$ cat config.mk
export PLATFORM = asap7
export DESIGN_NAME = fifo_rr_write_arbiter
export DESIGN_NICKNAME = d
export VERILOG_FILES = /design/src/rtl/fifo_arb_pkg.sv /design/src/rtl/fifo_rr_write_arbiter_rr_pick.sv /design/src/rtl/fifo_rr_write_arbiter.sv
export SDC_FILE = /design/constraint.sdc
export NUM_CORES = 1
export LEC_CHECK = 0
export ABC_AREA = 1
export BUFFER_PORTS_ARGS = -buffer_cell BUFx2_ASAP7_75t_R
export CORE_ASPECT_RATIO = 1.25
export CORE_MARGIN = 1.5
export CORE_UTILIZATION = 41
export CORNER = TC
export CTS_BUF_LIST = BUFx4_ASAP7_75t_R BUFx8_ASAP7_75t_R BUFx16f_ASAP7_75t_R
export DETAILED_ROUTE_END_ITERATION = 10
export PLACE_DENSITY = 0.7
export SLEW_MARGIN = 20
export SYNTH_ARGS = -nofsm -noshare
export SYNTH_HDL_FRONTEND = slang
export SYNTH_HIERARCHICAL = 1
export SYNTH_MINIMUM_KEEP_SIZE = 0
export SYNTH_SLANG_ARGS = --single-unit
$ cat constraint.sdc
# times in ps, capacitances in fF
create_clock -name clk -period 700 [get_ports clk]
set_input_delay 0 -clock clk [delete_from_list [all_inputs] [get_ports clk]]
set_output_delay 0 -clock clk [all_outputs]
set_load 1 [all_outputs]
$ cat src/rtl/fifo_arb_pkg.sv
// rtl/fifo_arb_pkg.sv - shared state type and constants for the FIFO round-robin write arbiter
package fifo_arb_pkg;

  typedef enum logic {IDLE, GRANT} arb_state_t;

  localparam int STAT_W = 16;

endpackage

$ cat src/rtl/fifo_rr_write_arbiter_rr_pick.sv
// rtl/fifo_rr_write_arbiter_rr_pick.sv - combinational round-robin picker, searching upward from ptr+1
module rr_pick #(
  parameter  int N  = 4,
  localparam int IW = $clog2(N)
) (
  input  logic [N-1:0]  req,
  input  logic [IW-1:0] ptr,
  output logic          found,
  output logic [IW-1:0] idx
);

  int            cand;
  logic [IW-1:0] cand_idx;

  // Wrap by subtraction so a non-power-of-2 N never yields an index >= N.
  always_comb begin
    found    = 1'b0;
    idx      = '0;
    cand     = 0;
    cand_idx = '0;
    for (int k = 1; k <= N; k++) begin
      cand = int'(ptr) + k;
      if (cand >= N) cand = cand - N;
      cand_idx = IW'(cand);
      if (!found && req[cand_idx]) begin
        found = 1'b1;
        idx   = cand_idx;
      end
    end
  end

endmodule

$ cat src/rtl/fifo_rr_write_arbiter.sv
// rtl/fifo_rr_write_arbiter.sv - round-robin burst arbiter sharing one FIFO write port
// Optional per-requester beat counters with stat_clr when ARB_STATS_EN is defined.
module fifo_rr_write_arbiter
  import fifo_arb_pkg::*;
#(
  parameter  int NUM_REQ   = 4,
  parameter  int WIDTH     = 8,
  parameter  int MAX_BURST = 4,
  localparam int GW        = $clog2(NUM_REQ),
  localparam int BW        = $clog2(MAX_BURST + 1)
) (
  input  logic                     clk,
  input  logic                     rst,
  input  logic [NUM_REQ-1:0]       req_valid,
  input  logic [NUM_REQ-1:0]       req_last,
  input  logic [NUM_REQ*WIDTH-1:0] req_data,
  output logic [NUM_REQ-1:0]       req_ready,
  input  logic                     fifo_full,
  output logic                     fifo_w_en,
  output logic [WIDTH-1:0]         fifo_din,
`ifdef ARB_STATS_EN
  input  logic                     stat_clr,
  output logic [NUM_REQ*STAT_W-1:0] stat_beats,
`endif
  output logic [GW-1:0]            grant_id,
  output logic                     busy
);

  arb_state_t    state;
  logic [GW-1:0] rr_ptr;
  logic [BW-1:0] beat_cnt;
  logic          pick_found;
  logic [GW-1:0] pick_idx;
  logic          in_grant;
  logic          g_valid;
  logic          g_last;
  logic          beat;
  logic          last_beat;

  rr_pick #(.N(NUM_REQ)) u_pick (
    .req   (req_valid),
    .ptr   (rr_ptr),
    .found (pick_found),
    .idx   (pick_idx)
  );

  assign in_grant  = (state == GRANT);
  assign g_valid   = req_valid[grant_id];
  assign g_last    = req_last[grant_id];
  assign beat      = in_grant && g_valid && !fifo_full;
  assign last_beat = g_last || (beat_cnt == BW'(MAX_BURST - 1));

  assign fifo_w_en = beat;
  assign fifo_din  = in_grant ? req_data[int'(grant_id)*WIDTH +: WIDTH] : '0;
  assign req_ready = (in_grant && !fifo_full) ? ({{(NUM_REQ-1){1'b0}}, 1'b1} << grant_id) : '0;
  assign busy      = in_grant;

  // A full FIFO stalls the grant: no beat, beat_cnt holds, holder keeps the grant.
  always_ff @(posedge clk) begin
    if (rst) begin
      state    <= IDLE;
      rr_ptr   <= GW'(NUM_REQ - 1);
      beat_cnt <= '0;
      grant_id <= '0;
    end else begin
      case (state)
        IDLE: begin
          if (pick_found) begin
            grant_id <= pick_idx;
            state    <= GRANT;
          end
        end
        GRANT: begin
          if (!g_valid || (beat && last_beat)) begin
            state    <= IDLE;
            rr_ptr   <= grant_id;
            beat_cnt <= '0;
          end else if (beat) begin
            beat_cnt <= beat_cnt + BW'(1);
          end
        end
        default: state <= IDLE;
      endcase
    end
  end

`ifdef ARB_STATS_EN
  logic [STAT_W-1:0] stat_cnt [NUM_REQ];

  always_ff @(posedge clk) begin
    for (int i = 0; i < NUM_REQ; i++) begin
      if (rst || stat_clr) begin
        stat_cnt[i] <= '0;
      end else if (beat && (grant_id == GW'(i)) && (stat_cnt[i] != '1)) begin
        stat_cnt[i] <= stat_cnt[i] + STAT_W'(1);
      end
    end
  end

  for (genvar gi = 0; gi < NUM_REQ; gi++) begin : g_stat
    assign stat_beats[gi*STAT_W +: STAT_W] = stat_cnt[gi];
  end
`endif

endmodule

==> run summary <==
crit end category: flop
Mapped Area: 17.9 um^2
initial core utilization: 0.433
placer congestion estimate: 0.524
Data arrival, critical path: 375 ps
Slew Limit Fails: 0
worst-path cell chain: INVx1 > INVx2 > NAND2x2 > NAND2x2 > NAND2x2 > INVx2 > NAND2x1 > NAND2x1 > NAND2x1 > OA211x2
Mapped Cells: 151
Filler Cells Inserted: 246
vias in the first global route: 1394
later-pin clock latency in the skew report: 47 ps
Crit Path Max Fanout: 13
Layout Cells excl Fill: 263
largest stage delay on the critical path: 77 ps
synth warn: 33
layout cell share with drive strength beyond 1: 0.512
placed standard-cell area: 22.7 um^2
I/O pins: 59
drt via density: 5.58
Worst Skew: 1.16 ps
core area: 41.3 um^2
CTS root buf: BUFx4
Area Growth Syn to Fin: 30.3%
diodes inserted: 0
Worst path slowest cell: INVx1
maximum VDD drop: 3.50 mV
Startpoint Class: flop
PwrDens: 7910 nW/um^2
drt pass-1 iters: 2
CP startpoint: rr_ptr[0]
DR WL/cell: 1.57 um
Synth cell types: 27
final hold viol count: 0
row count: 26
TritonCTS clock tree: done
residual overflow from global routing: 0
Reg area: 2.33 um^2
upper clock frequency limit: 2950 MHz
DR WL M3: 169 um
CTS Buffer Depth: 2
htree depth: 1
M2 WL: 173 um
port bufs: 58
Total Nets Final: 256
Num CTS Buffers: 3
Pleak: 18.1 nW
Num Clock Sinks: 8
design area: 23.3 um^2
Routed Antenna Nets: 0
kind of critical path: reg2reg
final core occ: 0.564
Reg clk slew, reported paths: 14 ps
syn_area_per_cell: 0.118 um^2
die area: 92.4 um^2
hold_sp: fifo_full
CP required: 736 ps
initial DRC count: 4
number of endpoints failing setup at the final stage: 0
Post-CTS Setup Bufs: 0
total global-route track usage: 0.0544
Tmin final: 339 ps
register bit total from synthesis: 8
r2r startpoint: rr_ptr[0]
Tightest Pin Transition: 167 ps
via count: 1468
status: finished, final reports clean
first-pass GRT wire length: 654 um
height of the chip: 10.4 um
Slew headroom: 0.479
multi-input logic area: 13.5 um^2
Placed Cells: 256
worst hold slack: 10.5 ps
post-DP HPWL: 362 um
largest net degree at the start of global routing: 14
Final Cycle Share: 0.484
setup TNS: 0 ps
Die W: 8.91 um
Max-cap violations: 0
Seq/Total Area, Yosys: 0.131
wire length on M4: 57 um
Hold Crit Class: in2reg
DRC: 0
WL final: 414 um
syn_nets: 194
RSZ-0062 raised after global routing: no
==> final cells by class <==
class	count	area share
inverter	21	0.0463
tap	52	0.0651
multi-input combinational	117	0.581
sequential	8	0.100
timing repair buffer	62	0.194
clock buffer	3	0.0131
==> report_power, final <==
group	internal, mW	switching (mW)
clock network	0.00768	0.00524
registers	0.0217	0.00923
logic	0.0600	0.0802
total	0.0894	0.0947
==> final timing paths <==
check / end / slack, ps / depth (start not counted)
max: grant_id[0] / 361 / 10
max reg2reg: grant_id[0] / 361 / 10
min: beat_cnt[1] / 10 / 5
min reg2reg: beat_cnt[1] / 68 / 3
==> synthesized netlist by cell type <==
library cell  count  area share
NOR2x2            2       0.016
AO22x1           16        0.12
NAND2x1          15       0.073
BUFx2             2      0.0082
NAND3x2           1       0.016
OA21x2            9       0.051
XNOR2x2           1      0.0090
AOI21x1          11       0.072
XOR2x2            1      0.0090
AO21x1            2      0.0098
BUFx12f           3       0.044
NOR2x1           17       0.083
OR2x2             2      0.0098
OAI21x1           9       0.059
NOR3x1            2       0.018
AND2x4            3       0.024
AND2x2            6       0.029
INVx2             5       0.016
INVx3             1      0.0041
OA211x2           2       0.013
INVx5             1      0.0057
AND3x1            1      0.0049
DFFHQNx1          8        0.13
OR3x1             1      0.0049
INVx1            14       0.034
NAND3x1           7       0.063
NAND2x2           9       0.073
==> routing by layer <==
| metal | global-route usage | share of wire | vias to the layer above |
|---|---|---|---|
| M6 | 0 | 0 | 0 |
| M1 | - | - | 625 |
| M4 | 0.0130 | 0.14 | 10 |
| M2 | 0.134 | 0.42 | 742 |
| M7 | 0 | 0 | - |
| M3 | 0.0983 | 0.41 | 91 |
| M5 | 0.0199 | 0.031 | 0 |
==> critical path, delay by kind of cell (launching register included) <==
kind / cells / cell delay (ps)
buffers and inverters: 3 / 133
DFF: 1 / 48
and+or+nand+nor: 6 / 113
AOI/OAI and AO/OA: 1 / 30
==> through the flow <==
| stage | worst slack (ps) | power, mW |
|---|---|---|
| final | 361 | 0.184 |
| after detailed placement | 353 | 0.173 |
| after global routing | 346 | 0.193 |
| after floorplan | 441 | 0.160 |
| after global placement | 358 | 0.172 |
| after CTS | 359 | 0.185 |
==> cells in the final DEF (no fill, tap or decap), types with 3 or more instances in the layout <==
cell type	count
BUFx2	62
NOR2x1	17
AO22x1	16
NAND2x1	15
INVx1	14
AOI21x1	11
OA21x2	9
OAI21x1	9
NAND2x2	9
DFFHQNx1	8
NAND3x1	7
AND2x2	6
INVx2	5
AND2x4	3
BUFx4	3
==> timing repair <==
action,CTS,global route
endpoints found under the hold margin,5,0
hold buffers,4,0
resized for setup,0,0
==> sequential cells by signal, summed over array words and instances, names as in the netlist <==
| signal | cells |
|---|---|
| beat_cnt | 3 |
| busy | 1 |
| grant_id | 2 |
| rr_ptr | 2 |
==> logic make-up (layout without fill, tap and decap cells) <==
group / Yosys count / in the layout / synth area share
AOI/OAI and AO/OA: 49 / 49 / 0.322
xor gates and xnor gates: 2 / 2 / 0.0179
buffers and inverters: 26 / 86 / 0.113
DFF: 8 / 8 / 0.131
and+or+nand+nor: 66 / 66 / 0.417
No activity file was read; power rests on OpenSTA's default activity.
